`config.mk`:
```
export PLATFORM = ihp-sg13g2
export DESIGN_NAME = regfile_wb_arbiter
export DESIGN_NICKNAME = d
export VERILOG_FILES = /design/src/rtl/regfile_wb_arbiter.sv
export SDC_FILE = /design/constraint.sdc
export NUM_CORES = 1
export LEC_CHECK = 0
export ABC_CLOCK_PERIOD_IN_PS = 2200
export BUFFER_PORTS_ARGS = -buffer_cell sg13g2_buf_2
export CORE_MARGIN = 20
export CORE_UTILIZATION = 54
export CTS_CLUSTER_SIZE = 6
export DETAILED_ROUTE_END_ITERATION = 6
export PLACE_DENSITY = 0.89
export SLEW_MARGIN = 40
export SYNTH_ARGS = -nofsm -noshare
export SYNTH_HDL_FRONTEND = slang
export SYNTH_SLANG_ARGS = --single-unit
```
`constraint.sdc`:
```
create_clock -name CLK -period 2.2 [get_ports CLK]
set_input_delay 0.44 -clock CLK [delete_from_list [all_inputs] [get_ports CLK]]
set_output_delay 0.44 -clock CLK [all_outputs]
set_load 0.005 [all_outputs]
```
`src/rtl/regfile_wb_arbiter.sv`:
```
// rtl/regfile_wb_arbiter.sv - register-file write-port arbiter with multicycle destination scoreboard
module regfile_wb_arbiter #(
    parameter int unsigned STARVE_LIMIT = 4
) (
    input  logic        CLK,
    input  logic        RST,
    input  logic        pipe_wen,
    input  logic [4:0]  pipe_wsel,
    input  logic [31:0] pipe_wdat,
    output logic        pipe_stall,
    input  logic        mc_valid,
    input  logic [4:0]  mc_wsel,
    input  logic [31:0] mc_wdat,
    output logic        mc_ready,
    input  logic        iss_valid,
    input  logic [4:0]  iss_wsel,
    input  logic [4:0]  rsel1,
    input  logic [4:0]  rsel2,
    output logic        busy1,
    output logic        busy2,
    output logic        rf_WEN,
    output logic [4:0]  rf_wsel,
    output logic [31:0] rf_wdat
);

    typedef enum logic {
        PIPE_PRI = 1'b0,
        FORCE_MC = 1'b1
    } state_t;

    localparam logic [3:0] LIMIT = 4'(STARVE_LIMIT);

    state_t      state;
    logic [3:0]  starve;
    logic [31:0] pending;
    logic [31:0] pending_next;
    logic        pipe_req;
    logic        mc_hs;

    // A pipeline write to r0 is discarded by the file, so it never blocks the multicycle unit
    assign pipe_req = pipe_wen && (pipe_wsel != 5'd0);
    assign mc_hs    = mc_valid && mc_ready;

    // Write-port mux and handshakes; everything is held quiet while reset is asserted
    always_comb begin
        pipe_stall = 1'b0;
        mc_ready   = 1'b0;
        rf_WEN     = 1'b0;
        rf_wsel    = pipe_wsel;
        rf_wdat    = pipe_wdat;
        if (!RST) begin
            case (state)
                PIPE_PRI: begin
                    mc_ready = mc_valid && !pipe_req;
                    if (pipe_req) begin
                        rf_WEN = 1'b1;
                    end else if (mc_valid) begin
                        rf_WEN  = (mc_wsel != 5'd0);
                        rf_wsel = mc_wsel;
                        rf_wdat = mc_wdat;
                    end
                end
                FORCE_MC: begin
                    pipe_stall = pipe_wen;
                    mc_ready   = mc_valid;
                    rf_WEN     = mc_valid && (mc_wsel != 5'd0);
                    rf_wsel    = mc_wsel;
                    rf_wdat    = mc_wdat;
                end
                default: ;
            endcase
        end
    end

    // Scoreboard next value: a new reservation overrides a same-cycle release, r0 never reserved
    always_comb begin
        pending_next = pending;
        if (mc_hs) begin
            pending_next[mc_wsel] = 1'b0;
        end
        if (iss_valid) begin
            pending_next[iss_wsel] = 1'b1;
        end
        pending_next[0] = 1'b0;
    end

    // Arbitration FSM with starvation counter, plus scoreboard register
    always_ff @(posedge CLK or posedge RST) begin
        if (RST) begin
            state   <= PIPE_PRI;
            starve  <= 4'd0;
            pending <= 32'd0;
        end else begin
            pending <= pending_next;
            case (state)
                PIPE_PRI: begin
                    if (mc_valid && !mc_ready) begin
                        if (starve + 4'd1 == LIMIT) begin
                            state  <= FORCE_MC;
                            starve <= 4'd0;
                        end else begin
                            starve <= starve + 4'd1;
                        end
                    end else begin
                        starve <= 4'd0;
                    end
                end
                FORCE_MC: begin
                    state  <= PIPE_PRI;
                    starve <= 4'd0;
                end
                default: begin
                    state  <= PIPE_PRI;
                    starve <= 4'd0;
                end
            endcase
        end
    end

    // Reservation lookups for the decode-stage sources
    assign busy1 = !RST && pending[rsel1];
    assign busy2 = !RST && pending[rsel2];

endmodule
```
* Word-level counts from Yosys, hierarchy flattened
Cells that the tools add are included.
** Word-level totals
- Flip-flop bits (word level) :: 36
- Input bits :: 94
- Output and inout port bits :: 42
- Word-level logic and storage cells :: 61
** Operators by class
- Add/sub/neg operators :: 1
- $lt $le $gt $ge :: 6
- Eq/ne operators :: 1
- Multiplexer cells :: 32
- Bitwise gates (word level) :: 4
- Reduce and logical (&&, ||, !) cells :: 14
** Operator list (number)
- 32-bit two-way mux :: 5
- 32-bit case mux with 2 select lines :: 1
- 32-bit AND :: 1
- 32-bit NOT :: 1
- 32-bit bitwise OR :: 1
- 5-bit by 6-bit < comparator with 1-bit output, second input constant :: 4
- 5-bit two-way mux :: 3
- 1-bit two-way mux :: 12
- 1-bit binary-select mux with 5-bit select :: 2
- 1-bit demux with 5-bit select :: 2
- 5-bit by 1-bit >= comparator with 1-bit output, second input constant :: 2
- 5-bit case mux with 2 select lines :: 1
- 5-bit nonzero test :: 2
- 1-bit logical AND :: 9
- 4-bit two-way mux :: 2
- 4-bit case mux with 2 select lines :: 1
- 1-bit case mux with 2 select lines :: 3
- 4-bit by 1-bit adder with 4-bit output, second input constant :: 1
- 4-bit by 3-bit == test with 1-bit output, second input constant :: 1
- 1-bit logical NOT :: 3
- 1-bit NOT :: 1

* Longest topological paths before layout
Gate-level depths: netlist of run 1.
- Depth in word-level cells :: 10
- Gate-level depth with buffers :: 7
- Gate-level depth less buffers :: 5

* Worst setup path after synthesis of run 1
No wires, ideal clock.
- Kind :: input port to output port
- From :: in pipe_wsel[2]
- To :: out rf_wdat[10]
- Arrival time :: 1.311 ns
- Required time :: 1.760 ns
- Path slack :: 0.449 ns
- Stages :: 7
- Path buffers :: 2
- Cells stage by stage :: or4_1 -> o21ai_1 -> a21oi_1 -> nor2_2 -> buf_8 -> buf_16 -> mux2_1
** On the way
- Word-level cells in the longest chain between the ends :: 5
** RTL lines
- start, declared :: line 8 : input logic [4:0] pipe_wsel,
- 5-bit nonzero test :: line 41 : assign pipe_req = pipe_wen && (pipe_wsel != 5'd0);
- 1-bit logical AND :: line 41
- 32-bit two-way mux :: line 55 : if (pipe_req) begin
- 32-bit case mux with 2 select lines :: line 52 : case (state)
- 32-bit two-way mux :: line 51 : if (!RST) begin
- end, declared :: line 23 : output logic [31:0] rf_wdat
Every way passes these cells.

* Worst setup path in the final report of run 1
- From :: in pipe_wsel[2]
- To :: out rf_wdat[21]
Same word-level chain as after synthesis.

==> key figures, run 1 <==
Place
  – Post-DP Area: 0.00606 sq mm
  – GP Congestion: 0.687
  – Dpl ws: 142 ps
  – Port Buffer Count: 135
  – DP HPWL: 12,000 um

Timing
  – Total negative slack: 0 ps
  – Max Freq: 0.482 GHz
  – Final setup viols: 0
  – Worst-margin pin slew: 426 ps
  – Hold Fails Final Rpt: 0
  – Final worst slack: 126 ps
  – Max-fanout violation count: 0
  – RSZ-0062 raised after global routing: false
  – Fin. max-slew vios: 0
  – Clk_skew: 2.27 ps
  – Tmin final: 2070 ps
  – Max-slew headroom: 83.0%
  – Final period util: 94.3%

Detailed routing
  – Wire length on Metal2: 6640 um
  – Total number of vias: 2,758
  – DR WL Metal3: 6690 um
  – WL/cell: 31.7 um
  – Pre-Repair DR Iteration Count: 4
  – Drt drc: 0
  – Metal4 WL post-DR: 644 um
  – DRT iter0 DRCs: 179
  – Antenna viol nets, final: 0
  – Final Routed Wirelength: 14,000 um
  – Vias/cell: 6.25

Floorplan
  – Core Box Area: 0.00862 sq mm
  – Rows: 24
  – Die extent in x: 135 um
  – Tapcells: 0
  – Starting Density: 56.8%
  – Die Height: 135 um
  – Ports: 136
  – Die ar.: 0.0183 sq mm

Min path
  – Hold EP: starve[0]
  – HP Class: reg2reg
  – Min-delay src: starve[0]
  – WHS Path Cells: 1

Critical path
  – Worst r2r path cells: 4
  – CP max stage delay: 220 ps
  – WS Path Type: in2out
  – Crit. Startpoint: pipe_wsel[2]
  – Critical path, cell by cell: buf_2 > or4_1 > o21ai_1 > a21oi_1 > nor2_2 > buf_1 > mux2_1 > buf_2
  – Nature of the critical path endpoint: output pin
  – Data arrival time of the critical path: 1630 ps
  – CP delay by family, top: simple AND/OR/NAND/NOR gates
  – Most frequent CP cell: buf_2
  – Worst path bufs/invs: 3
  – CP Max Fanout: 8
  – Worst path slowest cell: buf_1
  – Register-to-register setup slack: 1070 ps
  – CP required: 1760 ps
  – Startpoint types: input port
  – Worst r2r src: state
  – Worst R2R End: pending[29]

Logic synthesis
  – Mapped Cells: 289
  – Mean area per synthesized cell: 16.9 sq um
  – Syn_nets: 383
  – Netlist Area Pre-Place: 0.00490 sq mm
  – Syn. warnings: 1
  – Sequential cell area fraction in the yosys report: 36.0%
  – FF+latch count, synth: 36
  – Cell variety after synth: 27

Cells and area
  – Antenna cells: 0
  – Final net count: 533
  – FILL cells: 384
  – Commonest non-fill, non-tap cell in the layout: buf_2
  – Proportion of layout cells with a drive suffix above 1: 35.6%
  – Most frequent cells in the layout: buf_2, o21ai_1, nand2_1
  – Area grow syn2layout: 26.9%
  – Finished Cell Area: 0.00621 sq mm

Power
  – Logic pwr share: 22.6%
  – Sw Share: 22.1%
  – Net Switching: 0.409 mW
  – VDD IR-drop max: 5.47 mV
  – Power Dens Cells: 298 mW/mm^2
  – Int Power: 1.44 mW
  – LEAKAGE: 198 nW
  – Sequential share of power: 61.1%
  – Clk network pwr share: 16.2%

Clock network
  – Clock Latency Late Sink: 220 ps
  – H-tree depth: 3
  – TritonCTS clock tree: built
  – Root Driver: buf_4
  – Post-CTS setup buffers: 0
  – Hold buffers post-CTS: 0
  – Cts repair resizes: 0
  – Clk buf depth: 2
  – Sink Count: 36
  – Reg clk slew, reported paths: 40 ps
  – CTS Buf Count: 9

GRT
  – Pin count of the biggest net entering global routing: 9
  – First-pass GRT wire length: 20,300 um
  – Number of global-route vias before repair: 2,701
  – Initial antenna violation count: 0
  – Grt ovf: 0
  – Gr usage total: 10.4%

Run status
  – Status: completed

Flow run
  – Max cap viols: 0
==> cell families after synthesis <==
family / after synthesis / synth area share (%)
xor gates and xnor gates: 2 / 0.593
and+or+nand+nor: 96 / 16.7
buffers and inverters: 24 / 6.15
DFF: 36 / 36.0
AOI/OAI and AO/OA: 76 / 14.2
muxes: 55 / 26.3
==> metrics by stage <==
stage / util (%) / hold WS [ps] / total power [mW] / cells
floorplan: - / 266 / 1.37 / 289
global placement: 70.3 / 287 / 1.53 / 428
detailed placement: 70.3 / 295 / 1.55 / 428
CTS: 72.1 / 306 / 1.85 / 441
global route: 72.1 / 322 / 1.92 / 441
finish: 72.1 / 303 / 1.85 / 441
==> area by class of cell <==
type | instances | area [sq um] | area share [%]
multi-input cells | 229 | 2830 | 45.6
flip-flops and latches | 36 | 1760 | 28.4
repair buffers | 155 | 1420 | 22.9
clock buffers | 9 | 131 | 2.10
inverters | 8 | 43.5 | 0.701
clock inverters | 4 | 21.8 | 0.350
==> sequential cells by signal, indices dropped and copies added, names as in the netlist <==
signal and flops:
state 1, starve 4, pending 31
==> cell usage after synthesis <==
master | count | area [sq um]
nor3_1 | 6 | 54.4
xnor2_1 | 1 | 14.5
mux2_1 | 34 | 617
buf_1 | 6 | 43.5
nor2b_1 | 9 | 81.6
buf_16 | 3 | 136
nor2_2 | 1 | 10.9
nor2_1 | 10 | 72.6
buf_8 | 1 | 23.6
nand3b_1 | 3 | 38.1
a22oi_1 | 1 | 10.8
and2_1 | 6 | 54.4
nand3_1 | 3 | 27.2
and3_1 | 4 | 50.8
a21oi_1 | 5 | 45.4
nand2_1 | 42 | 305
mux4_1 | 14 | 533
o21ai_1 | 69 | 626
buf_2 | 6 | 54.4
dfrbpq_1 | 36 | 1760
inv_1 | 8 | 43.5
nor4_1 | 4 | 43.5
a221oi_1 | 1 | 14.5
or4_1 | 1 | 14.5
nand2b_1 | 7 | 63.5
mux2_2 | 7 | 140
xor2_1 | 1 | 14.5
==> power by group through the flow <==
stage	clock (mW)	combinational, mW	sequential (mW)
after floorplan	0	0.265	1.10
after global placement	0	0.394	1.13
after detailed placement	0	0.414	1.14
after CTS	0.305	0.415	1.13
after global routing	0.329	0.452	1.14
final	0.300	0.419	1.13
==> how the worst max path moves through the flow <==
stage	depth (start not counted)	end
5_1_grt	8	rf_wdat[18]
4_1_cts	8	rf_wdat[21]
6_report	8	rf_wdat[21]
3_3_place_gp	8	rf_wdat[23]
3_5_place_dp	8	rf_wdat[21]
2_1_floorplan	7	rf_wdat[10]
==> routing by layer <==
metal / track usage, % / share of wire, % / vias up
Metal1: - / - / 1389
Metal5: 0 / 0 / -
Metal3: 17.1 / 48 / 105
Metal2: 25.2 / 48 / 1264
Metal4: 0.549 / 4.6 / 0
(Power assumes the default switching activity.)
==> run 2, diff against run 1 <==
Settings changed: RECOVER_POWER set to 100.
==> key figures, run 2 (synthesis gave the netlist of run 1 again) <==
Detailed routing
  – DRT iter0 DRCs: 152 (was 179)
  – Final Routed Wirelength: 14,000 um (about the same)
  – Total number of vias: 2,760 (was 2,758)
  – WL/cell: 31.8 um (was 31.7 um)
  – Pre-Repair DR Iteration Count: 4 (unchanged)
  – Antenna viol nets, final: 0 (unchanged)
  – Drt drc: 0 (unchanged)
  – Vias/cell: 6.26 (was 6.25)

Cells and area
  – Largest Register: pending (unchanged)
  – Antenna cells: 0 (unchanged)
  – Commonest non-fill, non-tap cell in the layout: buf_2 (unchanged)
  – Most frequent cells in the layout: buf_2, o21ai_1, buf_1 (was buf_2, o21ai_1, nand2_1)
  – Finished Cell Area: 0.00613 sq mm (was 0.00621 sq mm)
  – Final net count: 533 (unchanged)
  – Largest register FFs: 31 (unchanged)
  – Regs by FF count: pending (31), starve (4), state (1) (unchanged)
  – Proportion of layout cells with a drive suffix above 1: 26.5% (was 35.6%)
  – Area grow syn2layout: 25.1% (was 26.9%)

GRT
  – First-pass GRT wire length: 20,300 um (unchanged)
  – Gr usage total: 10.4% (unchanged)
  – Initial antenna violation count: 0 (unchanged)
  – Number of global-route vias before repair: 2,701 (unchanged)
  – Pin count of the biggest net entering global routing: 9 (unchanged)
  – Grt ovf: 0 (unchanged)

Timing
  – Final setup viols: 0 (unchanged)
  – Final period util: 93.6% (was 94.3%)
  – Worst-margin pin slew: 436 ps (was 426 ps)
  – Hold Fails Final Rpt: 0 (unchanged)
  – Tmin final: 2060 ps (was 2070 ps)
  – Final worst slack: 140 ps (was 126 ps)
  – Max-slew headroom: 82.6% (was 83.0%)
  – Max-fanout violation count: 0 (unchanged)
  – Fin. max-slew vios: 0 (unchanged)
  – RSZ-0062 raised after global routing: false (unchanged)
  – Clk_skew: 2.29 ps (was 2.27 ps)
  – Max Freq: 0.485 GHz (was 0.482 GHz)
  – Total negative slack: 0 ps (unchanged)

Place
  – Dpl ws: 142 ps (unchanged)
  – Port Buffer Count: 135 (unchanged)
  – DP HPWL: 12,000 um (unchanged)
  – GP Congestion: 0.687 (unchanged)
  – Post-DP Area: 0.00606 sq mm (unchanged)

Clock network
  – H-tree depth: 3 (unchanged)
  – Hold buffers post-CTS: 0 (unchanged)
  – Sink Count: 36 (unchanged)
  – TritonCTS clock tree: built (unchanged)
  – Reg clk slew, reported paths: 40 ps (about the same)
  – Post-CTS setup buffers: 0 (unchanged)
  – Root Driver: buf_4 (unchanged)
  – CTS Buf Count: 9 (unchanged)
  – Cts repair resizes: 0 (unchanged)
  – Clock Latency Late Sink: 220 ps (about the same)
  – Clk buf depth: 2 (unchanged)

Floorplan
  – Starting Density: 56.8% (unchanged)
  – Tapcells: 0 (unchanged)
  – Rows: 24 (unchanged)
  – Die ar.: 0.0183 sq mm (unchanged)
  – Core Box Area: 0.00862 sq mm (unchanged)
  – Die extent in x: 135 um (unchanged)
  – Ports: 136 (unchanged)
  – Die Height: 135 um (unchanged)

Critical path
  – WS Path Type: in2out (unchanged)
  – CP delay by family, top: simple AND/OR/NAND/NOR gates (unchanged)
  – Most frequent CP cell: buf_1 (was buf_2)
  – Worst path bufs/invs: 3 (unchanged)
  – Register-to-register setup slack: 1070 ps (about the same)
  – Startpoint types: input port (unchanged)
  – CP max stage delay: 220 ps (about the same)
  – Worst path slowest cell: buf_1 (unchanged)
  – Nature of the critical path endpoint: output pin (unchanged)
  – CP required: 1760 ps (about the same)
  – Worst R2R End: pending[29] (unchanged)
  – Worst r2r path cells: 4 (unchanged)
  – Data arrival time of the critical path: 1620 ps (was 1630 ps)
  – Worst r2r src: state (unchanged)
  – Critical path, cell by cell: buf_1 > or4_1 > o21ai_1 > a21oi_1 > nor2_2 > buf_1 > mux2_1 > buf_1 (was buf_2 > or4_1 > o21ai_1 > a21oi_1 > nor2_2 > buf_1 > mux2_1 > buf_2)
  – CP Max Fanout: 8 (unchanged)

Run status
  – Status: completed (unchanged)

Min path
  – HP Class: reg2reg (unchanged)
  – Hold EP: starve[0] (unchanged)
  – Min-delay src: starve[0] (unchanged)
  – WHS Path Cells: 1 (unchanged)

Power
  – VDD IR-drop max: 5.49 mV (was 5.47 mV)
  – Power Dens Cells: 300 mW/mm^2 (was 298 mW/mm^2)
  – LEAKAGE: 197 nW (was 198 nW)

Flow run
  – Max cap viols: 0 (unchanged)
## run 2: cell count changes in the layout (fill, tap and decap cells not counted)
cell / delta
buf_1: +40
buf_2: -39
buf_8: -1
## run 2: through the flow
| stage | power [mW] | instances | utilization (%) | hold slack (ps) |
|---|---|---|---|---|
| 2_1_floorplan | 1.37 | 289 | - | 266 |
| 3_5_place_dp | 1.55 | 428 | 70.3 | 295 |
| 5_1_grt | 1.91 | 441 | 71.1 | 322 |
| 4_1_cts | 1.85 | 441 | 72.1 | 306 |
| 3_3_place_gp | 1.53 | 428 | 70.3 | 287 |
| 6_report | 1.84 | 441 | 71.1 | 303 |
## run 2: worst max path at each step
| stage | from | endpoint | slack (ps) | cells past startpoint |
|---|---|---|---|---|
| after floorplan | pipe_wsel[2] | rf_wdat[10] | 450 | 7 |
| after global routing | pipe_wsel[2] | rf_wdat[21] | 80 | 8 |
| final | pipe_wsel[2] | rf_wdat[21] | 140 | 8 |
| after CTS | pipe_wsel[2] | rf_wdat[21] | 140 | 8 |
| after global placement | pipe_wsel[2] | rf_wdat[23] | 180 | 8 |
| after detailed placement | pipe_wsel[2] | rf_wdat[21] | 140 | 8 |
## run 2: cell type report
class / instances / area (sq um)
Inverter: 8 / 43.5
Sequential cell: 36 / 1760
Multi-Input combinational cell: 229 / 2830
Timing Repair Buffer: 155 / 1340
Clock buffer: 9 / 131
Clock inverter: 4 / 21.8
Fill cell: 408 / 2490
## run 2: routing by layer
layer	track usage, %	routed length [um]	part of all wire [%]
Metal2	25.2	6760	48
Metal3	17.1	6730	48
Metal4	0.549	491	3.5
Metal5	0	37	0.26
## run 2: power by group
part,switching [mW],internal (mW)
logic,0.185,0.224
clock network,0.144,0.155
registers,0.0784,1.05
==> run 3, diff against run 2 <==
Settings changed: CORE_MARGIN 20 to not set.
==> key figures, run 3 (synthesis gave the netlist of run 1 again) <==
Clock network
  – Post-CTS setup buffers: 0 (unchanged)
  – H-tree depth: 3 (unchanged)
  – Clk buf depth: 2 (unchanged)
  – Sink Count: 36 (unchanged)
  – Reg clk slew, reported paths: 40 ps (about the same)
  – TritonCTS clock tree: built (unchanged)
  – CTS Buf Count: 9 (unchanged)
  – Root Driver: buf_4 (unchanged)
  – Hold buffers post-CTS: 0 (unchanged)
  – Cts repair resizes: 0 (unchanged)
  – Clock Latency Late Sink: 220 ps (about the same)

Timing
  – Total negative slack: 0 ps (unchanged)
  – Tmin final: 2080 ps (was 2060 ps)
  – Max-fanout violation count: 0 (unchanged)
  – Max Freq: 0.481 GHz (was 0.485 GHz)
  – RSZ-0062 raised after global routing: false (unchanged)
  – Hold Fails Final Rpt: 0 (unchanged)
  – Worst-margin pin slew: 455 ps (was 436 ps)
  – Final setup viols: 0 (unchanged)
  – Fin. max-slew vios: 0 (unchanged)
  – Max-slew headroom: 81.9% (was 82.6%)
  – Clk_skew: 3.62 ps (was 2.29 ps)
  – Final period util: 94.6% (was 93.6%)

Power
  – Power Dens Cells: 301 mW/mm^2 (was 300 mW/mm^2)
  – VDD IR-drop max: 3.81 mV (was 5.49 mV)
  – LEAKAGE: 189 nW (was 197 nW)

GRT
  – Initial antenna violation count: 0 (unchanged)
  – Gr usage total: 10.9% (was 10.4%)
  – First-pass GRT wire length: 20,600 um (was 20,300 um)
  – Pin count of the biggest net entering global routing: 9 (unchanged)
  – Grt ovf: 0 (unchanged)
  – Number of global-route vias before repair: 2,780 (was 2,701)

Floorplan
  – Ports: 136 (unchanged)
  – Die extent in x: 130 um (was 135 um)
  – Die ar.: 0.0170 sq mm (was 0.0183 sq mm)
  – Rows: 24 (unchanged)
  – Core Box Area: 0.00858 sq mm (was 0.00862 sq mm)
  – Tapcells: 0 (unchanged)
  – Starting Density: 57.1% (was 56.8%)
  – Die Height: 130 um (was 135 um)

Critical path
  – CP required: 1760 ps (about the same)
  – Startpoint types: input port (unchanged)
  – CP Max Fanout: 8 (unchanged)
  – Worst R2R End: pending[29] (unchanged)
  – Critical path, cell by cell: buf_1 > or4_1 > o21ai_1 > a21oi_1 > nor2_2 > buf_2 > buf_2 > mux2_2 > buf_1 (was buf_1 > or4_1 > o21ai_1 > a21oi_1 > nor2_2 > buf_1 > mux2_1 > buf_1)
  – Worst path slowest cell: or4_1 (was buf_1)
  – Worst r2r src: state (unchanged)
  – CP max stage delay: 220 ps (about the same)
  – Worst r2r path cells: 5 (was 4)
  – Data arrival time of the critical path: 1640 ps (was 1620 ps)
  – Register-to-register setup slack: 940 ps (was 1070 ps)
  – Nature of the critical path endpoint: output pin (unchanged)
  – WS Path Type: in2out (unchanged)

Cells and area
  – Most frequent cells in the layout: buf_2, o21ai_1, buf_1 (unchanged)
  – Regs by FF count: pending (31), starve (4), state (1) (unchanged)
  – Proportion of layout cells with a drive suffix above 1: 26.4% (was 26.5%)
  – Final net count: 535 (was 533)
  – Util after Layout: 71.3% (was 71.1%)
  – FILL cells: 427 (was 408)
  – Largest Register: pending (unchanged)
  – Antenna cells: 0 (unchanged)
  – Commonest non-fill, non-tap cell in the layout: buf_2 (unchanged)
  – Largest register FFs: 31 (unchanged)
  – Area grow syn2layout: 24.8% (was 25.1%)

Min path
  – HP Class: reg2reg (unchanged)
  – WHS Path Cells: 1 (unchanged)
  – Min-delay src: starve[3] (was starve[0])
  – Hold EP: state (was starve[0])

Detailed routing
  – Pre-Repair DR Iteration Count: 5 (was 4)
  – WL/cell: 31.4 um (was 31.8 um)
  – Drt drc: 0 (unchanged)
  – Final Routed Wirelength: 13,900 um (was 14,000 um)
  – DR WL Metal3: 6580 um (was 6730 um)
  – Metal4 WL post-DR: 779 um (was 491 um)
  – Wire length on Metal2: 6520 um (was 6760 um)
  – Total number of vias: 2,841 (was 2,760)
  – Antenna viol nets, final: 0 (unchanged)
  – Vias/cell: 6.41 (was 6.26)
  – DRT iter0 DRCs: 169 (was 152)

Place
  – GP Congestion: 0.686 (was 0.687)
  – DP HPWL: 11,800 um (was 12,000 um)
  – Port Buffer Count: 135 (unchanged)

Run status
  – Status: completed (unchanged)

Flow run
  – Max cap viols: 0 (unchanged)
## run 3: cell types whose count changed in the layout (fill, tap and decap cells not counted)
cell   previous run  this run
buf_2            98       100
buf_1            55        57
buf_8             2         0
## run 3: metrics by stage
step	hold slack (ps)	power (mW)	cell area, sq um	cells	setup slack [ps]
2_1_floorplan	266	1.37	4900	289	449
3_3_place_gp	285	1.52	6030	430	199
3_5_place_dp	280	1.55	6030	430	125
4_1_cts	298	1.84	6190	443	125
5_1_grt	318	1.92	6110	443	18.3
6_report	295	1.84	6110	443	119
## run 3: metal layers
metal   GRT usage (%)  share of wire, %
Metal3           17.4                47
Metal5              0              0.12
Metal4          0.384               5.6
Metal2           27.2                47
## run 3: report_power, final
part	internal (mW)	total, mW	switching, mW
Combinational	0.222	0.403	0.180
Sequential	1.05	1.13	0.0807
Clock	0.155	0.304	0.148
Total	1.43	1.84	0.409
## run 3: final cells by class
| class | count | area, sq um | area share, % |
|---|---|---|---|
| inverters | 8 | 43.5 | 0.712 |
| multi-input cells | 229 | 2830 | 46.3 |
| repair buffers | 157 | 1320 | 21.6 |
| flip-flops and latches | 36 | 1760 | 28.9 |
| clock buffers | 9 | 131 | 2.14 |
| clock inverters | 4 | 21.8 | 0.356 |
## run 3: critical path, delay by kind of cell
family | cells | cell delay (ps)
multiplexers | 1 | 210
AND/OR/NAND/NOR | 2 | 290
buffers and inverters | 4 | 490
AO/OA/AOI/OAI | 2 | 220
## run 3: worst max-delay path by stage
stage | from | to | slack [ps] | cells past startpoint
2_1_floorplan | pipe_wsel[2] | rf_wdat[10] | 450 | 7
3_3_place_gp | pipe_wsel[2] | rf_wdat[21] | 200 | 9
3_5_place_dp | pipe_wsel[2] | rf_wdat[28] | 130 | 9
4_1_cts | pipe_wsel[2] | rf_wdat[28] | 130 | 9
5_1_grt | pipe_wsel[2] | rf_wdat[24] | 20 | 9
6_report | pipe_wsel[2] | rf_wsel[4] | 120 | 9
